===== src/rtl/serial_demux_deser_pkg.sv =====
`default_nettype none
// +--------------------------------------------------------------------+
// | serial_demux_deser_pkg: shared lane-state type and lane constants  |
// | Revision: 1.0                                                      |
// +--------------------------------------------------------------------+
package serial_demux_deser_pkg;

  typedef enum logic [1:0] {
    IDLE  = 2'd0,
    SHIFT = 2'd1,
    PAR   = 2'd2
  } lane_state_t;

  localparam int LANE0         = 0;
  localparam int LANE1         = 1;
  localparam int DEFAULT_WIDTH = 4;

endpackage : serial_demux_deser_pkg
`default_nettype wire


===== src/rtl/demux_deser_lane.sv =====
`default_nettype none
// +--------------------------------------------------------------------+
// | demux_deser_lane: one LSB-first deserializer lane with word output |
// | Optional even-parity bit: SERIAL_DEMUX_DESER_PARITY_EN             |
// | Revision: 1.0                                                      |
// +--------------------------------------------------------------------+
module demux_deser_lane
  import serial_demux_deser_pkg::*;
#(
  parameter int WIDTH = DEFAULT_WIDTH
) (
  input  logic             clk,
  input  logic             rst,
  input  logic             bit_en,
  input  logic             din,
  output logic [WIDTH-1:0] word,
  output logic             word_valid,
  output logic             err
);

  localparam int             CNT_W = $clog2(WIDTH);
  localparam logic [CNT_W-1:0] LAST = CNT_W'(WIDTH - 1);

  lane_state_t      state_q, state_d;
  logic [CNT_W-1:0] cnt_q,   cnt_d;
  logic [WIDTH-1:0] shreg_q, shreg_d;
  logic [WIDTH-1:0] word_q,  word_d;
  logic             valid_q, valid_d;
`ifdef SERIAL_DEMUX_DESER_PARITY_EN
  logic             err_q,   err_d;
`endif

  always_comb begin
    state_d = state_q;
    cnt_d   = cnt_q;
    shreg_d = shreg_q;
    word_d  = word_q;
    valid_d = 1'b0;
`ifdef SERIAL_DEMUX_DESER_PARITY_EN
    err_d   = 1'b0;
`endif
    if (bit_en) begin
      case (state_q)
        IDLE, SHIFT: begin
          // Right shift: after WIDTH bits the first one sits in bit 0.
          shreg_d = {din, shreg_q[WIDTH-1:1]};
          if (cnt_q == LAST) begin
            cnt_d = '0;
`ifdef SERIAL_DEMUX_DESER_PARITY_EN
            state_d = PAR;
`else
            state_d = IDLE;
            word_d  = shreg_d;
            valid_d = 1'b1;
`endif
          end else begin
            cnt_d   = cnt_q + CNT_W'(1);
            state_d = SHIFT;
          end
        end
`ifdef SERIAL_DEMUX_DESER_PARITY_EN
        PAR: begin
          word_d  = shreg_q;
          valid_d = 1'b1;
          err_d   = ^{shreg_q, din};
          state_d = IDLE;
        end
`endif
        default: begin
          state_d = IDLE;
          cnt_d   = '0;
        end
      endcase
    end
  end

  always_ff @(posedge clk) begin
    if (rst) begin
      state_q <= IDLE;
      cnt_q   <= '0;
      shreg_q <= '0;
      word_q  <= '0;
      valid_q <= 1'b0;
    end else begin
      state_q <= state_d;
      cnt_q   <= cnt_d;
      shreg_q <= shreg_d;
      word_q  <= word_d;
      valid_q <= valid_d;
    end
  end

`ifdef SERIAL_DEMUX_DESER_PARITY_EN
  always_ff @(posedge clk) begin
    if (rst) begin
      err_q <= 1'b0;
    end else begin
      err_q <= err_d;
    end
  end
  assign err = err_q;
`else
  assign err = 1'b0;
`endif

  assign word       = word_q;
  assign word_valid = valid_q;

endmodule : demux_deser_lane
`default_nettype wire


===== src/rtl/serial_demux_deser.sv =====
`default_nettype none
// +--------------------------------------------------------------------+
// | serial_demux_deser: routes a serial bit stream into two lanes      |
// | Optional even-parity bit: SERIAL_DEMUX_DESER_PARITY_EN             |
// | Revision: 1.0                                                      |
// +--------------------------------------------------------------------+
module serial_demux_deser
  import serial_demux_deser_pkg::*;
#(
  parameter int WIDTH = DEFAULT_WIDTH
) (
  input  logic             clk,
  input  logic             rst,
  input  logic             din,
  input  logic             din_valid,
  input  logic             sel,
  output logic [WIDTH-1:0] word0,
  output logic             word0_valid,
  output logic [WIDTH-1:0] word1,
  output logic             word1_valid,
  output logic             err
);

  logic w_en0;
  logic w_en1;
  logic w_err0;
  logic w_err1;

  assign w_en0 = din_valid && (sel == 1'(LANE0));
  assign w_en1 = din_valid && (sel == 1'(LANE1));

  demux_deser_lane #(.WIDTH(WIDTH)) u_lane0 (
    .clk        (clk),
    .rst        (rst),
    .bit_en     (w_en0),
    .din        (din),
    .word       (word0),
    .word_valid (word0_valid),
    .err        (w_err0)
  );

  demux_deser_lane #(.WIDTH(WIDTH)) u_lane1 (
    .clk        (clk),
    .rst        (rst),
    .bit_en     (w_en1),
    .din        (din),
    .word       (word1),
    .word_valid (word1_valid),
    .err        (w_err1)
  );

  // Only one lane accepts a bit per cycle, so at most one err is ever set.
  assign err = w_err0 | w_err1;

endmodule : serial_demux_deser
`default_nettype wire


===== config.mk =====
export PLATFORM = ihp-sg13g2
export DESIGN_NAME = serial_demux_deser
export DESIGN_NICKNAME = d
export VERILOG_FILES = /design/src/rtl/serial_demux_deser_pkg.sv /design/src/rtl/demux_deser_lane.sv /design/src/rtl/serial_demux_deser.sv
export SDC_FILE = /design/constraint.sdc
export NUM_CORES = 1
export LEC_CHECK = 0
export ABC_AREA = 1
export BUFFER_PORTS_ARGS = -buffer_cell sg13g2_buf_2
export CORE_AREA = 20 20 83 86
export CTS_BUF_LIST = sg13g2_buf_8
export DETAILED_ROUTE_END_ITERATION = 8
export DIE_AREA = 0 0 103 106
export PLACE_DENSITY_LB_ADDON = 0.2
export SLEW_MARGIN = 30
export SYNTH_ARGS = -nofsm -noshare
export SYNTH_HDL_FRONTEND = slang
export SYNTH_HIERARCHICAL = 1
export SYNTH_SLANG_ARGS = --single-unit

===== constraint.sdc =====
create_clock -name clk -period 0.9 [get_ports clk]
set_input_delay 0.27 -clock clk [delete_from_list [all_inputs] [get_ports clk]]
set_output_delay 0.27 -clock clk [all_outputs]
set_load 0.01 [all_outputs]

===== ihp-sg13g2_excerpts/config.mk =====
# Some lines of ihp-sg13g2/config.mk
# The design's config.mk overrides what is set with ?=.
export DONT_USE_CELLS += \
sg13g2_lgcp_1 \
sg13g2_sighold \
sg13g2_slgcp_1 \
sg13g2_dfrbp_2
export IO_PLACER_V ?= Metal2
export IO_PLACER_H ?= Metal3
export CORE_MARGIN ?= 17.5
export PLACE_DENSITY ?= 0.65
export MIN_ROUTING_LAYER    ?= Metal2
export MAX_ROUTING_LAYER    ?= Metal5

===== ihp-sg13g2_excerpts/tech.lef =====
# Some lines of ihp-sg13g2/lef/sg13g2_tech.lef
LAYER Metal2
  TYPE ROUTING ;
  DIRECTION VERTICAL ;
  PITCH 0.48 ;
  WIDTH 0.20 ;
END Metal2
LAYER Metal3
  TYPE ROUTING ;
  DIRECTION HORIZONTAL ;
  PITCH 0.42 ;
  WIDTH 0.20 ;
END Metal3
LAYER Metal4
  TYPE ROUTING ;
  DIRECTION VERTICAL ;
  PITCH 0.48 ;
  WIDTH 0.20 ;
END Metal4
LAYER Metal5
  TYPE ROUTING ;
  DIRECTION HORIZONTAL ;
  PITCH 0.42 ;
  WIDTH 0.20 ;
END Metal5
# Some lines of ihp-sg13g2/lef/sg13g2_stdcell.lef
SITE CoreSite
  CLASS CORE ;
  SIZE 0.48 BY 3.78 ;
END CoreSite

===== ihp-sg13g2_excerpts/setRC.tcl =====
# Some lines of ihp-sg13g2/setRC.tcl
# Resistance in kohm and capacitance in pF, per um of wire. Final timing uses extracted values instead.
set_layer_rc -layer Metal2 -resistance 2.53519E-03 -capacitance 1.69121E-04
set_layer_rc -layer Metal3 -resistance 1.54329E-03 -capacitance 1.82832E-04
set_layer_rc -layer Metal4 -resistance 6.31424E-04 -capacitance 1.66454E-04
set_layer_rc -layer Metal5 -resistance 6.84051E-04 -capacitance 8.57431E-05
set_wire_rc -signal -resistance 2.07259E-03 -capacitance 1.73072E-04
set_wire_rc -clock -resistance 2.48603E-03 -capacitance 1.44812E-04

===== ihp-sg13g2_excerpts/cells.lib =====
/* Parts of the Liberty data used for synthesis and timing (excerpt, values as in the source).
   Cells: for some kinds of gate, the type with the most instances after synthesis of the first run.
   It also covers part of the worst setup path after layout of the first run. Some of that path's
   arcs have their delay table, in full. Other cells, attributes and tables are omitted. */
/* ihp-sg13g2/lib/sg13g2_stdcell_typ_1p20V_25C.lib */
library (sg13g2_stdcell_typ_1p20V_25C) {
  delay_model : table_lookup;
  capacitive_load_unit (1,pf);
  leakage_power_unit : "1pW";
  time_unit : "1ns";
  voltage_unit : "1V";
  input_threshold_pct_fall : 50;
  input_threshold_pct_rise : 50;
  nom_temperature : 25;
  nom_voltage : 1.2;
  output_threshold_pct_fall : 50;
  output_threshold_pct_rise : 50;
  slew_lower_threshold_pct_fall : 20;
  slew_lower_threshold_pct_rise : 20;
  slew_upper_threshold_pct_fall : 80;
  slew_upper_threshold_pct_rise : 80;
  operating_conditions (sg13g2_stdcell_typ_1p20V_25C) {
    process : 1;
    temperature : 25;
    voltage : 1.2;
  }
  lu_table_template (TIMING_DELAY_7x7ds1) {
    variable_1 : input_net_transition;
    variable_2 : total_output_net_capacitance;
  }
  cell (sg13g2_a21oi_1) {
    area : 9.072;
    cell_leakage_power : 114.477;
    pin (Y) {
      direction : "output";
      function : "!((A1*A2)+B1)";
    }
    pin (A1) {
      direction : "input";
      capacitance : 0.00301392;
    }
    pin (A2) {
      direction : "input";
      capacitance : 0.00304949;
    }
    pin (B1) {
      direction : "input";
      capacitance : 0.00287829;
    }
  }
  cell (sg13g2_dfrbpq_1) {
    area : 48.9888;
    cell_leakage_power : 510.516;
    pin (Q) {
      direction : "output";
      function : "IQ";
    }
    pin (CLK) {
      direction : "input";
      capacitance : 0.00276968;
    }
    pin (D) {
      direction : "input";
      capacitance : 0.00141962;
    }
    pin (RESET_B) {
      direction : "input";
      capacitance : 0.00508666;
    }
    ff (IQ,IQN) {
      clear : "RESET_B'";
      clocked_on : "CLK";
      next_state : "D";
    }
  }
  cell (sg13g2_inv_1) {
    area : 5.4432;
    cell_leakage_power : 63.0032;
    pin (Y) {
      direction : "output";
      function : "!(A)";
    }
    pin (A) {
      direction : "input";
      capacitance : 0.00286745;
    }
  }
  cell (sg13g2_nand2_1) {
    area : 7.2576;
    cell_leakage_power : 81.2456;
    pin (Y) {
      direction : "output";
      function : "!(A*B)";
    }
    pin (A) {
      direction : "input";
      capacitance : 0.00288593;
    }
    pin (B) {
      direction : "input";
      capacitance : 0.00297812;
    }
  }
  cell (sg13g2_nand3_1) {
    area : 9.072;
    pin (Y) {
      direction : "output";
      function : "!(A*B*C)";
      timing () {
        related_pin : "B";
        timing_sense : negative_unate;
        timing_type : combinational;
        cell_fall (TIMING_DELAY_7x7ds1) {
          index_1 ("0.0186, 0.0966, 0.174, 0.3294, 0.6408, 1.263, 2.5074");
          index_2 ("0.001, 0.0234, 0.039, 0.0648, 0.108, 0.18, 0.3");
          values ( \
            "0.0533148, 0.188643, 0.281644, 0.435409, 0.692412, 1.12095, 1.83511", \
            "0.0793009, 0.223065, 0.316535, 0.470481, 0.727995, 1.15692, 1.87092", \
            "0.0964369, 0.254611, 0.349713, 0.504202, 0.761771, 1.19054, 1.9057", \
            "0.119542, 0.308527, 0.411013, 0.569884, 0.82877, 1.25777, 1.97299", \
            "0.151558, 0.395689, 0.514605, 0.689952, 0.960926, 1.39386, 2.10871", \
            "0.19783, 0.52577, 0.675432, 0.886294, 1.19177, 1.65365, 2.38264", \
            "0.268195, 0.709684, 0.911292, 1.18024, 1.55747, 2.09096, 2.88425" \
          );
        }
      }
    }
    pin (A) {
      direction : "input";
      capacitance : 0.00287977;
    }
    pin (B) {
      direction : "input";
      capacitance : 0.00300949;
    }
    pin (C) {
      direction : "input";
      capacitance : 0.00297917;
    }
  }
  cell (sg13g2_nor2_2) {
    area : 10.8864;
    pin (Y) {
      direction : "output";
      function : "!(A+B)";
      timing () {
        related_pin : "B";
        timing_sense : negative_unate;
        timing_type : combinational;
        cell_rise (TIMING_DELAY_7x7ds1) {
          index_1 ("0.0186, 0.0966, 0.174, 0.3294, 0.6408, 1.263, 2.5074");
          index_2 ("0.001, 0.0234, 0.039, 0.0648, 0.108, 0.18, 0.3");
          values ( \
            "0.0310609, 0.0993172, 0.144975, 0.219761, 0.344584, 0.552478, 0.899323", \
            "0.0515849, 0.133242, 0.179925, 0.255235, 0.380412, 0.588677, 0.935714", \
            "0.062146, 0.161613, 0.212425, 0.289809, 0.415365, 0.623506, 0.970105", \
            "0.0767924, 0.204997, 0.266687, 0.354271, 0.486423, 0.696637, 1.04305", \
            "0.0960221, 0.26652, 0.346924, 0.456857, 0.612191, 0.839146, 1.19266", \
            "0.121341, 0.34647, 0.454533, 0.599503, 0.797765, 1.07213, 1.46405", \
            "0.153764, 0.45101, 0.594452, 0.790402, 1.05603, 1.41106, 1.90204" \
          );
        }
      }
    }
    pin (A) {
      direction : "input";
      capacitance : 0.00580332;
    }
    pin (B) {
      direction : "input";
      capacitance : 0.00560432;
    }
  }
}

; Yosys cells after proc, flatten, opt, wreduce, memory -nomap -nowiden
; Index checks and enable logic that the tools add are counted.
[classes]
eq_ne = 4
n_addsub = 2
n_mux = 10
shift = 0
n_mul = 0
magnitude_cmp = 0
div = 0
bitwise = 5
n_reduce_logical = 12
[ops]
columns = operator, count
row1 = $mux W2, 4
row2 = $mux W1, 6
row3 = $reduce_and A3 Y1, 2
row4 = $reduce_or A3 Y1, 2
row5 = $not A1 Y1, 5
row6 = $add A2 B1 Y2 const B, 2
row7 = $eq A2 B1 Y1 const B, 2
row8 = $eq A2 B2 Y1 const B, 2
row9 = $logic_not A2 Y1, 2
row10 = $reduce_and A2 Y1, 2
row11 = $reduce_or A2 Y1, 2
row12 = $logic_and A1 B1 Y1, 2
[totals]
wordCells = 43
regBits = 26
romBits = 0
memories = 0
inputBits = 5
out_inout_bits = 11
latch_bits = 0
ramBits = 0

; Depth between registers and ports, before layout
; Gate-level depths: netlist of the first run.
[depth]
word_depth = 4
depth_mapped = 7
depth_no_buf = 6

; By module
; The synthesis of the first run kept the hierarchy.
[modules_own_cells]
columns = mod, seq_area_each_um2, cells_per_inst, instances, area_per_inst_um2
row1 = demux_deser_lane, 489.9, 46, 2, 789.3
row2 = serial_demux_deser, 0.0, 7, 1, 56.2

; Worst setup path after synthesis of the first run
; No wires, ideal clock.
[synth_timing]
path_type = input -> register
from = input din_valid
to = register u_lane0.word_q[0], in the netlist u_lane0/word[0]
slack_ns = 0.111
n_path_buf = 1
arrival_time_ns = 0.668
required_time_ns = 0.780
cell_stages = 6
setup_ns = 0.120
path_cell_list = inv_2 > nor2_2 > buf_8 > nand3_1 > nand3_1 > nand2_1
[synth_via]
elab_chain_len = 2
[synth_rtl]
columns = element, line_no
row1 = from (decl), serial_demux_deser.sv:15  ; input logic din_valid,
row2 = $logic_and A1 B1 Y1, serial_demux_deser.sv:29  ; assign w_en0 = din_valid && (sel == 1'(LANE0));
row3 = via w_en0, serial_demux_deser.sv:24  ; logic w_en0;
row4 = $reduce_and A3 Y1 (no source line), -
row5 = to (signal assigned), demux_deser_lane.sv:88  ; word_q <= word_d;
row6 = to (decl), demux_deser_lane.sv:27  ; logic [WIDTH-1:0] word_q, word_d;
; The timed path passes the listed nets, and every way through them passes these cells.
; A chain may end at the register's enable or synchronous reset.

; Worst setup path in the final report of the first run
[layout_timing]
from = input din_valid
to = register u_lane0.word_q[3], in the netlist u_lane0/word[3]
; The elaborated chain is that of the path after synthesis.

; The excerpt's cells in the synthesized netlist of the first run
[synth_cells_by_type]
columns = cell, count, total_area_um2
row1 = nand2_1, 25, 181.4
row2 = dfrbpq_1, 20, 979.8
row3 = nand3_1, 10, 90.7
row4 = inv_1, 9, 49.0
row5 = a21oi_1, 8, 72.6
row6 = nor2_2, 3, 32.7
row7 = other types (8), 24, 228.6
row8 = all cells, 99, 1634.8

; Cell delays on the worst setup path of the routed design of the first run
; Extracted parasitics: loads include the wires, and delays are computed at the effective capacitance, not at the whole load.
[layout_launch]
path_type = input -> register
port_arrival_ns = 0.2700
[layout_arcs]
columns = cell, arc, edges, input_wire_delay_ns, input_slew_ns, load_cap_pF, arc_delay_ns
row1 = buf_2, A->X, rise->rise, 0.0000, 0.0001, 0.0129, 0.0653
row2 = inv_2, A->Y, rise->fall, 0.0001, 0.0361, 0.0061, 0.0279
row3 = nor2_2, B->Y, fall->rise, 0.0000, 0.0181, 0.0170, 0.0794
row4 = nand3_1, B->Y, rise->fall, 0.0002, 0.0852, 0.0228, 0.2138
row5 = nand3_1, A->Y, fall->rise, 0.0003, 0.2059, 0.0050, 0.0846
row6 = nand2_1, A->Y, rise->fall, 0.0000, 0.0676, 0.0059, 0.0675
[layout_capture]
arrival_time_ns = 0.8093
required_time_ns = 0.9120
slack_ns = 0.1026

==> results.py, run 1 <==
metrics = {
    "cells_and_area": {
        "drive_gt1_share_pct": 20.3,
        "multi_input_area_sq_um": 479,
        "final_nets": 145,
        "area_growth_pct": 21.9,
        "fin_cells": 138,
        "fill_cells": 221,
        "seqCellArea_sq_um": 980,
        "insertedDiodeCount": 0,
    },
    "timing": {
        "drv_fanout": 0,
        "skew_ns": 0.00151,
        "clock.fmax_mhz": 1250,
        "finalSetupViolCount": 0,
        "holdWs_ns": 0.286,
        "finalHoldViolCount": 0,
        "max-slew-margin-rel_pct": 91.8,
        "period_share_pct": 88.6,
        "fin_crit_ns": 0.797,
        "finalWorstSetupSlack_ns": 0.103,
        "setup_tns_ns": 0,
        "rsz0062_at_grt": "false",
        "tightest_slew_ns": 0.206,
        "drv_slew": 0,
    },
    "placed_design": {
        "dp_slack_ns": -0.0379,
        "dp_cells": 133,
        "portBuffers": 14,
        "dp_hpwl_um": 1860,
        "gp_congestion": 0.489,
    },
    "setup_path": {
        "worstPathCellList": "buf_2 -> inv_2 -> nor2_2 -> nand3_1 -> nand3_1 -> nand2_1",
        "worstPathBufferInverterCount": 2,
        "cp_slowest_stage_delay_ns": 0.21,
        "path_class": "primary input to flip-flop",
        "crit_required_ns": 0.91,
        "worst_r2r_path_depth": 3,
        "critPathSlowestCell": "nand3_1",
        "crit_fanout": 5,
        "r2r_slack_ns": 0.21,
        "path_common_cell": "nand3_1",
        "cp-end-kind": "flip-flop",
        "path_delay_family": "simple AND/OR/NAND/NOR gates",
        "start_kind": "primary input",
        "r2r-end": "u_lane0/word[3]$_SDFFE_PP0P_",
        "regToRegStartpoint": "u_lane0/cnt_q[0]$_SDFFE_PP0P_",
        "critPathArrivalTime_ns": 0.81,
    },
    "synth": {
        "ys_seq_area_share_pct": 59.9,
        "synth_cell_types": 14,
        "yosysTopAreaCell": "dfrbpq_1",
        "netlist_area_sq_um": 1630,
        "yosys_warnings": 5,
        "avgSynthCellArea_sq_um": 16.5,
        "synth_area_leaders": "dfrbpq_1, nand2_1, nand3_1, a21oi_1, o21ai_1",
        "synth_top_cell_area_share_pct": 59.9,
        "ys_ff_latch": 20,
        "syn_inst": 99,
    },
    "floorplan": {
        "ios": 16,
        "core-area_sq_um": 3770,
        "start_util_pct": 43.3,
        "tap_cells": 0,
        "design.die.area_sq_um": 10900,
        "rows": 16,
        "die_x_um": 103,
        "die_h_um": 106,
    },
    "clock_tree": {
        "clockBufferDepth": 2,
        "cts_setup_buffers": 0,
        "htree_levels": 2,
        "insertion_delay_ns": 0.14,
        "cts_buffers": 5,
        "cts_resized": 0,
        "cts_tree": "done",
        "clkTransAtPathRegs_ns": 0.02,
        "root_buffer": "buf_8",
        "cts_hold_buf": 0,
        "cts.sinks": 20,
    },
    "route": {
        "routed.top_layer": "Metal4",
        "wl_metal3_um": 1100,
        "antenna_left": 0,
        "drt_iter0_markers": 25,
        "via_count": 657,
        "wl_metal4_um": 12,
        "wl_metal2_um": 1150,
        "drc": 0,
        "routedWlPerCell_um": 16.4,
        "wl_um": 2260,
        "dr.pass1.iters": 4,
        "viasPerCell": 4.76,
    },
    "pwr": {
        "ir_worst_vdd_mv": 5.19,
        "p_leak_nw": 119,
        "total_power_mw": 1.93,
        "power_density_nw_per_um2": 968,
    },
    "status": {
        "outcome": "complete, no violations",
    },
    "hold_path": {
        "min_from": "u_lane1/word[0]$_SDFFE_PP0P_",
        "hold_class": "flip-flop to flip-flop",
        "whs_path_depth": 2,
        "whs_endpoint": "u_lane1/word[0]$_SDFFE_PP0P_",
    },
    "grt": {
        "grt_pass1_vias": 705,
        "antenna_found_initial": 0,
        "gr-total-overflow": 0,
        "grt_pass1_wl_um": 3830,
        "grt_max_degree": 8,
        "grt_usage_pct": 3.29,
    },
    "job": {
        "max_cap_viol_count": 0,
    },
}
-- worst register-to-register path, delay by kind of cell, from the launching register on --
kind             cells  stage delay (ns)
AND/OR/NAND/NOR      3             0.36
flip-flops           1             0.20
-- worst max path at each step --
stage / start / cells past startpoint / endpoint
2_1_floorplan: din_valid / 6 / u_lane0/word[0]$_SDFFE_PP0P_
6_report: din_valid / 6 / u_lane0/word[3]$_SDFFE_PP0P_
3_3_place_gp: din_valid / 6 / u_lane0/word[1]$_SDFFE_PP0P_
4_1_cts: din_valid / 6 / u_lane0/word[3]$_SDFFE_PP0P_
3_5_place_dp: din_valid / 6 / u_lane0/word[3]$_SDFFE_PP0P_
5_1_grt: din_valid / 6 / u_lane0/word[3]$_SDFFE_PP0P_
-- routing by layer --
metal | up-vias | GRT usage [%]
Metal1 | 380 | -
Metal3 | 4 | 5.53
Metal4 | 0 | 0
Metal2 | 273 | 8.00
Metal5 | - | 0
-- report_power, final --
part | internal (mW) | switching, mW
combinational | 0.0219 | 0.0440
sequential | 1.24 | 0.0114
clock | 0.408 | 0.208
-- synth_stat cells --
master    count
nor2b_1       2
inv_1         9
nand2_2       1
buf_8         2
inv_2         5
nand3_1      10
dfrbpq_1     20
o21ai_1       8
tielo         2
tiehi         2
buf_1         2
nor2_2        3
nand2_1      25
a21oi_1       8
-- layout make-up --
| type | instances | area share (%) |
|---|---|---|
| Clock buffer | 5 | 5.92 |
| Inverter | 14 | 4.28 |
| Multi-Input combinational cell | 57 | 24.0 |
| Sequential cell | 20 | 49.2 |
| Tie cell | 22 | 8.01 |
| Timing Repair Buffer | 20 | 8.56 |
-- kinds of logic (layout without fill, tap and decap cells) --
logic type             Yosys count  count (layout)  share of synthesized area (%)
AOI/OAI and AO/OA               16              16                           8.88
buffers and inverters           18              39                           8.99
DFF                             20              20                           59.9
other                            4              22                           1.78
and+or+nand+nor                 41              41                           20.4
-- cells in the final DEF (no fill, tap or decap) --
| master | synthesis | routed |
|---|---|---|
| dfrbpq_1 | 20 | 20 |
| tielo | 2 | 2 |
| tiehi | 2 | 20 |
| inv_1 | 9 | 9 |
| a21oi_1 | 8 | 8 |
| nor2_2 | 3 | 3 |
| nand2_1 | 25 | 25 |
| nand3_1 | 10 | 10 |
| nand2_2 | 1 | 1 |
| buf_8 | 2 | 5 |
| buf_2 | 0 | 14 |
| inv_2 | 5 | 5 |
| o21ai_1 | 8 | 8 |
| nor2b_1 | 2 | 2 |
| buf_1 | 2 | 6 |
-- registers in the layout, summed over array words and instances (netlist names) --
| name | cells |
|---|---|
| u_lane0/cnt_q | 2 |
| u_lane1/word_valid | 1 |
| u_lane0/shreg_q | 3 |
| u_lane0/word | 4 |
| u_lane1/cnt_q | 2 |
| u_lane1/word | 4 |
| u_lane0/word_valid | 1 |
| u_lane1/shreg_q | 3 |
-- stage by stage --
stage,utilization (%),area (sq um)
final,52.8,1990
after floorplan,-,1770
after global placement,49.7,1870
after CTS,52.8,1990
after global routing,52.8,1990
after detailed placement,49.7,1870
Power figures use the tool's default switching activity.
==> run 2: changes to the inputs <==
--- a/config.mk
+++ b/config.mk
@@ -11,7 +11,7 @@
 export CTS_BUF_LIST = sg13g2_buf_8
 export DETAILED_ROUTE_END_ITERATION = 8
 export DIE_AREA = 0 0 103 106
-export PLACE_DENSITY_LB_ADDON = 0.2
+export PLACE_DENSITY_LB_ADDON = 0.15
 export SLEW_MARGIN = 30
 export SYNTH_ARGS = -nofsm -noshare
 export SYNTH_HDL_FRONTEND = slang
==> run 2 against run 1 <==
Sequential share of layout area shrank 0.36 points. First-iteration DRC count grew 20%. Non-clock buffer count grew 1. Critical endpoint is now u_lane0/word[1]$_SDFFE_PP0P_. Cell count grew 0.72%. Clock-buffer cell count is the same. Register-to-register slack gained 0.04 ns. Worst setup slack gained 0.054 ns. Via count shrank 1.5%. Clock skew shrank 0.00053 ns. Combinational power is essentially flat. Core utilization grew 0.38 points. Sequential power is essentially flat.
==> results.py, run 2 (synthesis gave the netlist of run 1 again) <==
metrics = {
    "placed_design": {
        "dp_cells": 134,
        "portBuffers": 14,
        "gp_congestion": 0.492,
        "dp_hpwl_um": 1770,
        "dp_slack_ns": -0.00215,
    },
    "route": {
        "via_count": 647,
        "wl_um": 2260,
        "dr.pass1.iters": 4,
        "routedWlPerCell_um": 16.2,
        "antenna_left": 0,
        "drc": 0,
        "drt_iter0_markers": 30,
        "viasPerCell": 4.65,
    },
    "cells_and_area": {
        "insertedDiodeCount": 0,
        "fin_cells": 139,
        "drive_gt1_share_pct": 20.9,
        "area_growth_pct": 22.8,
        "final_common_cell": "nand2_1",
        "fin_util_pct": 53.2,
        "mostFrequentLayoutCells": "nand2_1, dfrbpq_1, tiehi, buf_2, nand3_1",
        "final_nets": 146,
        "seqCellArea_sq_um": 980,
        "multi_input_area_sq_um": 479,
        "fill_cells": 216,
    },
    "floorplan": {
        "die_x_um": 103,
        "start_util_pct": 43.3,
        "ios": 16,
        "core-area_sq_um": 3770,
        "design.die.area_sq_um": 10900,
        "tap_cells": 0,
        "die_h_um": 106,
        "rows": 16,
    },
    "clock_tree": {
        "cts_tree": "done",
        "cts_setup_buffers": 0,
        "clockBufferDepth": 2,
        "clkTransAtPathRegs_ns": 0.02,
        "cts_resized": 0,
        "cts_buffers": 5,
        "cts_hold_buf": 0,
        "htree_levels": 2,
        "root_buffer": "buf_8",
        "insertion_delay_ns": 0.14,
        "cts.sinks": 20,
    },
    "timing": {
        "tightest_slew_ns": 0.193,
        "rsz0062_at_grt": "false",
        "skew_ns": 0.000980,
        "fin_crit_ns": 0.743,
        "period_share_pct": 82.5,
        "setup_tns_ns": 0,
        "finalHoldViolCount": 0,
        "drv_slew": 0,
        "clock.fmax_mhz": 1350,
        "finalWorstSetupSlack_ns": 0.157,
        "finalSetupViolCount": 0,
        "drv_fanout": 0,
        "max-slew-margin-rel_pct": 92.3,
    },
    "setup_path": {
        "critPathSlowestCell": "nand3_1",
        "critPathArrivalTime_ns": 0.76,
        "start_kind": "primary input",
        "path_class": "primary input to flip-flop",
        "worst_r2r_path_depth": 3,
        "path_common_cell": "nand3_1",
        "path_delay_family": "simple AND/OR/NAND/NOR gates",
        "crit_required_ns": 0.92,
        "r2r_slack_ns": 0.25,
        "crit_fanout": 5,
        "worstPathCellList": "buf_2 -> inv_2 -> nor2_2 -> nand3_1 -> nand3_1 -> nand2_1",
        "cp-end-kind": "flip-flop",
        "worstPathBufferInverterCount": 2,
        "cp_slowest_stage_delay_ns": 0.20,
        "crit_cells": 6,
        "r2r-end": "u_lane0/word[1]$_SDFFE_PP0P_",
        "regToRegStartpoint": "u_lane0/cnt_q[0]$_SDFFE_PP0P_",
    },
    "hold_path": {
        "whs_path_depth": 2,
        "min_from": "u_lane1/word[3]$_SDFFE_PP0P_",
        "whs_endpoint": "u_lane1/word[3]$_SDFFE_PP0P_",
        "hold_class": "flip-flop to flip-flop",
    },
    "grt": {
        "antenna_found_initial": 0,
        "grt_pass1_wl_um": 3770,
        "grt.busiest_layer": "Metal2",
        "grt_pass1_vias": 704,
        "metal2_usage_pct": 8.32,
        "grt_usage_pct": 3.38,
        "gr-usage-metal3_pct": 5.60,
        "grt_max_degree": 8,
        "gr-total-overflow": 0,
        "metal4_usage_pct": 0,
    },
    "status": {
        "outcome": "complete, no violations",
    },
    "pwr": {
        "power_density_nw_per_um2": 965,
        "ir_worst_vdd_mv": 7.38,
        "p_leak_nw": 119,
        "total_power_mw": 1.94,
    },
    "job": {
        "max_cap_viol_count": 0,
    },
}
==> run 2: cell types whose count changed in the layout (fill, tap and decap cells not counted), sizes merged <==
cell / before / now
buf: 25 / 26
==> run 2: through the flow <==
| stage | instance area (sq um) | hold WS [ns] |
|---|---|---|
| 6_report | 2010 | 0.287 |
| 3_3_place_gp | 1890 | 0.278 |
| 3_5_place_dp | 1890 | 0.282 |
| 5_1_grt | 2010 | 0.300 |
| 4_1_cts | 2010 | 0.290 |
| 2_1_floorplan | 1770 | 0.272 |
==> run 2: cell type report <==
| type | count | area share, % |
|---|---|---|
| tie | 22 | 7.96 |
| multi-input combinational | 57 | 23.9 |
| clock buffer | 5 | 5.88 |
| inverter | 14 | 4.25 |
| sequential | 20 | 48.8 |
| timing repair buffer | 21 | 9.22 |
==> run 2: how the worst max path moves through the flow <==
stage | end | start
final | u_lane0/word[1]$_SDFFE_PP0P_ | din_valid
after detailed placement | u_lane0/word[1]$_SDFFE_PP0P_ | din_valid
after CTS | u_lane0/word[1]$_SDFFE_PP0P_ | din_valid
after global placement | u_lane0/word[1]$_SDFFE_PP0P_ | din_valid
after floorplan | u_lane0/word[0]$_SDFFE_PP0P_ | din_valid
after global routing | u_lane0/word[2]$_SDFFE_PP0P_ | din_valid
==> run 2: tightest hold or removal path, cell delays in order (launching register included) <==
cell	delay (ns)
dfrbpq_1	0.17
nand3_1	0.04
nand2_1	0.04
==> run 2: where the power goes <==
part	total [mW]	switching (mW)	internal (mW)
Combinational	0.0660	0.0440	0.0220
Clock	0.624	0.215	0.408
Sequential	1.25	0.0115	1.24
Total	1.94	0.271	1.67
==> run 2: metal layers <==
| metal | up-vias | wire length, um |
|---|---|---|
| Metal1 | 385 | - |
| Metal2 | 260 | 1130 |
| Metal3 | 2 | 1090 |
| Metal4 | 0 | 39 |
| Metal5 | - | 0 |
==> run 3: changes to the inputs <==
--- a/config.mk
+++ b/config.mk
@@ -5,7 +5,7 @@
 export SDC_FILE = /design/constraint.sdc
 export NUM_CORES = 1
 export LEC_CHECK = 0
-export ABC_AREA = 1
+export ABC_AREA = 0
 export BUFFER_PORTS_ARGS = -buffer_cell sg13g2_buf_2
 export CORE_AREA = 20 20 83 86
 export CTS_BUF_LIST = sg13g2_buf_8
==> constraint.sdc (replaced) <==
create_clock -name clk -period 0.8 [get_ports clk]
set_input_delay 0.24 -clock clk [delete_from_list [all_inputs] [get_ports clk]]
set_output_delay 0.24 -clock clk [all_outputs]
set_load 0.01 [all_outputs]
==> run 3 against run 2 <==
Global-route usage up 0.22 points. Core utilization up 0.29 points. Synthesized cell count down 8.1%. Cell count down 5.8%. Clock-buffer cell count unchanged. Clock skew about the same. Sequential cell count unchanged. Combinational power up 15%. Clock power up 14%. First-iteration DRC count down 53%. Sequential share of layout area down 0.26 points. Hold slack worse by 0.027 ns.
==> results.py, run 3 <==
metrics = {
    "timing": {
        "finalHoldViolCount": 0,
        "rsz0062_at_grt": "false",
        "clock.fmax_mhz": 1330,
        "max-slew-margin-rel_pct": 96.3,
        "period_share_pct": 94.3,
        "tightest_slew_ns": 0.0933,
        "fin_crit_ns": 0.754,
        "drv_fanout": 0,
        "skew_ns": 0.00115,
        "drv_slew": 0,
        "finalWorstSetupSlack_ns": 0.0458,
        "finalSetupViolCount": 0,
        "setup_tns_ns": 0,
    },
    "grt": {
        "grt_pass1_vias": 690,
        "grt_usage_pct": 3.60,
        "antenna_found_initial": 0,
        "gr-total-overflow": 0,
        "grt_max_degree": 9,
        "grt_pass1_wl_um": 4020,
    },
    "synth": {
        "avgSynthCellArea_sq_um": 17.8,
        "synth_top_cell_area_share_pct": 60.6,
        "synth.most_common_cell": "nand2_1",
        "ys.flop_type": "dfrbpq_1",
        "yosysTopAreaCell": "dfrbpq_1",
        "synth_common_cells": "nand2_1, dfrbpq_1, a21oi_1",
        "netlist_area_sq_um": 1620,
        "ys_seq_area_share_pct": 60.6,
        "synth_cell_types": 16,
        "syn_inst": 91,
        "synth_area_leaders": "dfrbpq_1, nand2_1, a21oi_1, nand2b_1, buf_8",
        "yosys_warnings": 5,
        "ys_ff_latch": 20,
    },
    "setup_path": {
        "path_class": "primary input to flip-flop",
        "start_kind": "primary input",
        "path_common_cell": "buf_2",
        "startpoint": "din_valid",
        "worstPathCellList": "buf_2 -> nor2b_2 -> buf_2 -> nand2_1 -> xor2_1 -> nor2_1",
        "regToRegStartpoint": "u_lane0/cnt_q[0]$_SDFFE_PP0P_",
        "critPathSlowestCell": "nor2b_2",
        "crit_fanout": 7,
        "worstPathBufferInverterCount": 2,
        "crit_required_ns": 0.82,
        "r2r_slack_ns": 0.15,
        "critPathArrivalTime_ns": 0.78,
        "path_delay_family": "simple AND/OR/NAND/NOR gates",
        "cp-end-kind": "flip-flop",
        "cp_slowest_stage_delay_ns": 0.13,
    },
    "cells_and_area": {
        "drive_gt1_share_pct": 19.8,
        "area_growth_pct": 24.8,
        "final_area_sq_um": 2020,
        "final_common_cell": "nand2_1",
        "final_nets": 138,
        "insertedDiodeCount": 0,
        "mostFrequentLayoutCells": "nand2_1, dfrbpq_1, tiehi, buf_2, a21oi_1",
    },
    "clock_tree": {
        "cts_buffers": 5,
        "clockBufferDepth": 2,
        "cts_setup_buffers": 0,
        "cts_tree": "done",
        "cts_resized": 0,
        "cts.sinks": 20,
        "htree_levels": 2,
        "clkTransAtPathRegs_ns": 0.03,
        "root_buffer": "buf_8",
        "cts_hold_buf": 0,
        "insertion_delay_ns": 0.14,
    },
    "route": {
        "wl_um": 2370,
        "antenna_left": 0,
        "routedWlPerCell_um": 18.1,
        "wl_metal2_um": 1180,
        "dr.pass1.iters": 4,
        "wl_metal3_um": 1170,
        "via_count": 626,
        "drt_iter0_markers": 14,
        "drc": 0,
        "viasPerCell": 4.78,
        "wl_metal4_um": 23,
    },
    "placed_design": {
        "dp_slack_ns": -0.104,
        "place_area_sq_um": 1890,
        "gp_congestion": 0.504,
        "portBuffers": 14,
        "dp_hpwl_um": 1790,
    },
    "floorplan": {
        "die_h_um": 106,
        "design.die.area_sq_um": 10900,
        "ios": 16,
        "rows": 16,
        "start_util_pct": 42.8,
        "core-area_sq_um": 3770,
        "tap_cells": 0,
        "die_x_um": 103,
    },
    "hold_path": {
        "hold_class": "primary input to flip-flop",
        "min_from": "rst",
    },
    "job": {
        "max_cap_viol_count": 0,
    },
    "pwr": {
        "ir_worst_vdd_mv": 8.37,
        "p_leak_nw": 116,
        "power_density_nw_per_um2": 1080,
        "total_power_mw": 2.18,
    },
    "status": {
        "outcome": "complete, no violations",
    },
}
[run 3: through the flow]
| step | cells | utilization [%] | hold slack [ns] |
|---|---|---|---|
| global placement | 126 | 50.0 | 0.284 |
| global route | 131 | 53.5 | 0.265 |
| finish | 131 | 53.5 | 0.260 |
| CTS | 131 | 53.1 | 0.253 |
| floorplan | 109 | - | 0.274 |
| detailed placement | 126 | 50.0 | 0.288 |
[run 3: per-layer routing]
metal	vias up	track usage [%]	share of wire [%]
Metal4	0	0	0.97
Metal5	-	0	0
Metal1	361	-	-
Metal3	7	5.86	49
Metal2	258	9.01	50
[run 3: worst paths after layout]
kind	cells past startpoint	endpoint
setup / recovery	6	u_lane0/cnt_q[1]$_SDFFE_PP0P_
hold / removal	2	u_lane0/shreg_q[3]$_SDFFE_PP0P_
setup reg to reg	3	u_lane0/word[3]$_SDFFE_PP0P_
hold reg to reg	2	u_lane1/word[0]$_SDFFE_PP0P_
[run 3: final cells by class]
type	count	area, sq um
fill	228	1760
multi-input combinational	61	532
timing repair buffer	23	229
tie	22	160
sequential	20	980
clock buffer	5	118
[run 3: where the power goes]
part	switching [mW]	internal, mW	total (mW)
clock	0.252	0.459	0.711
sequential	0.0105	1.38	1.39
combinational	0.0414	0.0347	0.0761
[run 3: worst register-to-register path, stage by stage, from the launching register on]
cell and delay (ns):
dfrbpq_1 0.21, and3_1 0.18, nand2_1 0.07, a21oi_1 0.06
[run 3: logic make-up after synthesis]
family | Yosys count | share of synthesized area [%]
compound gates | 14 | 7.86
buf+inv | 6 | 4.71
other cells | 4 | 1.80
flops | 20 | 60.6
xor+xnor | 4 | 3.59
simple gates | 43 | 21.4
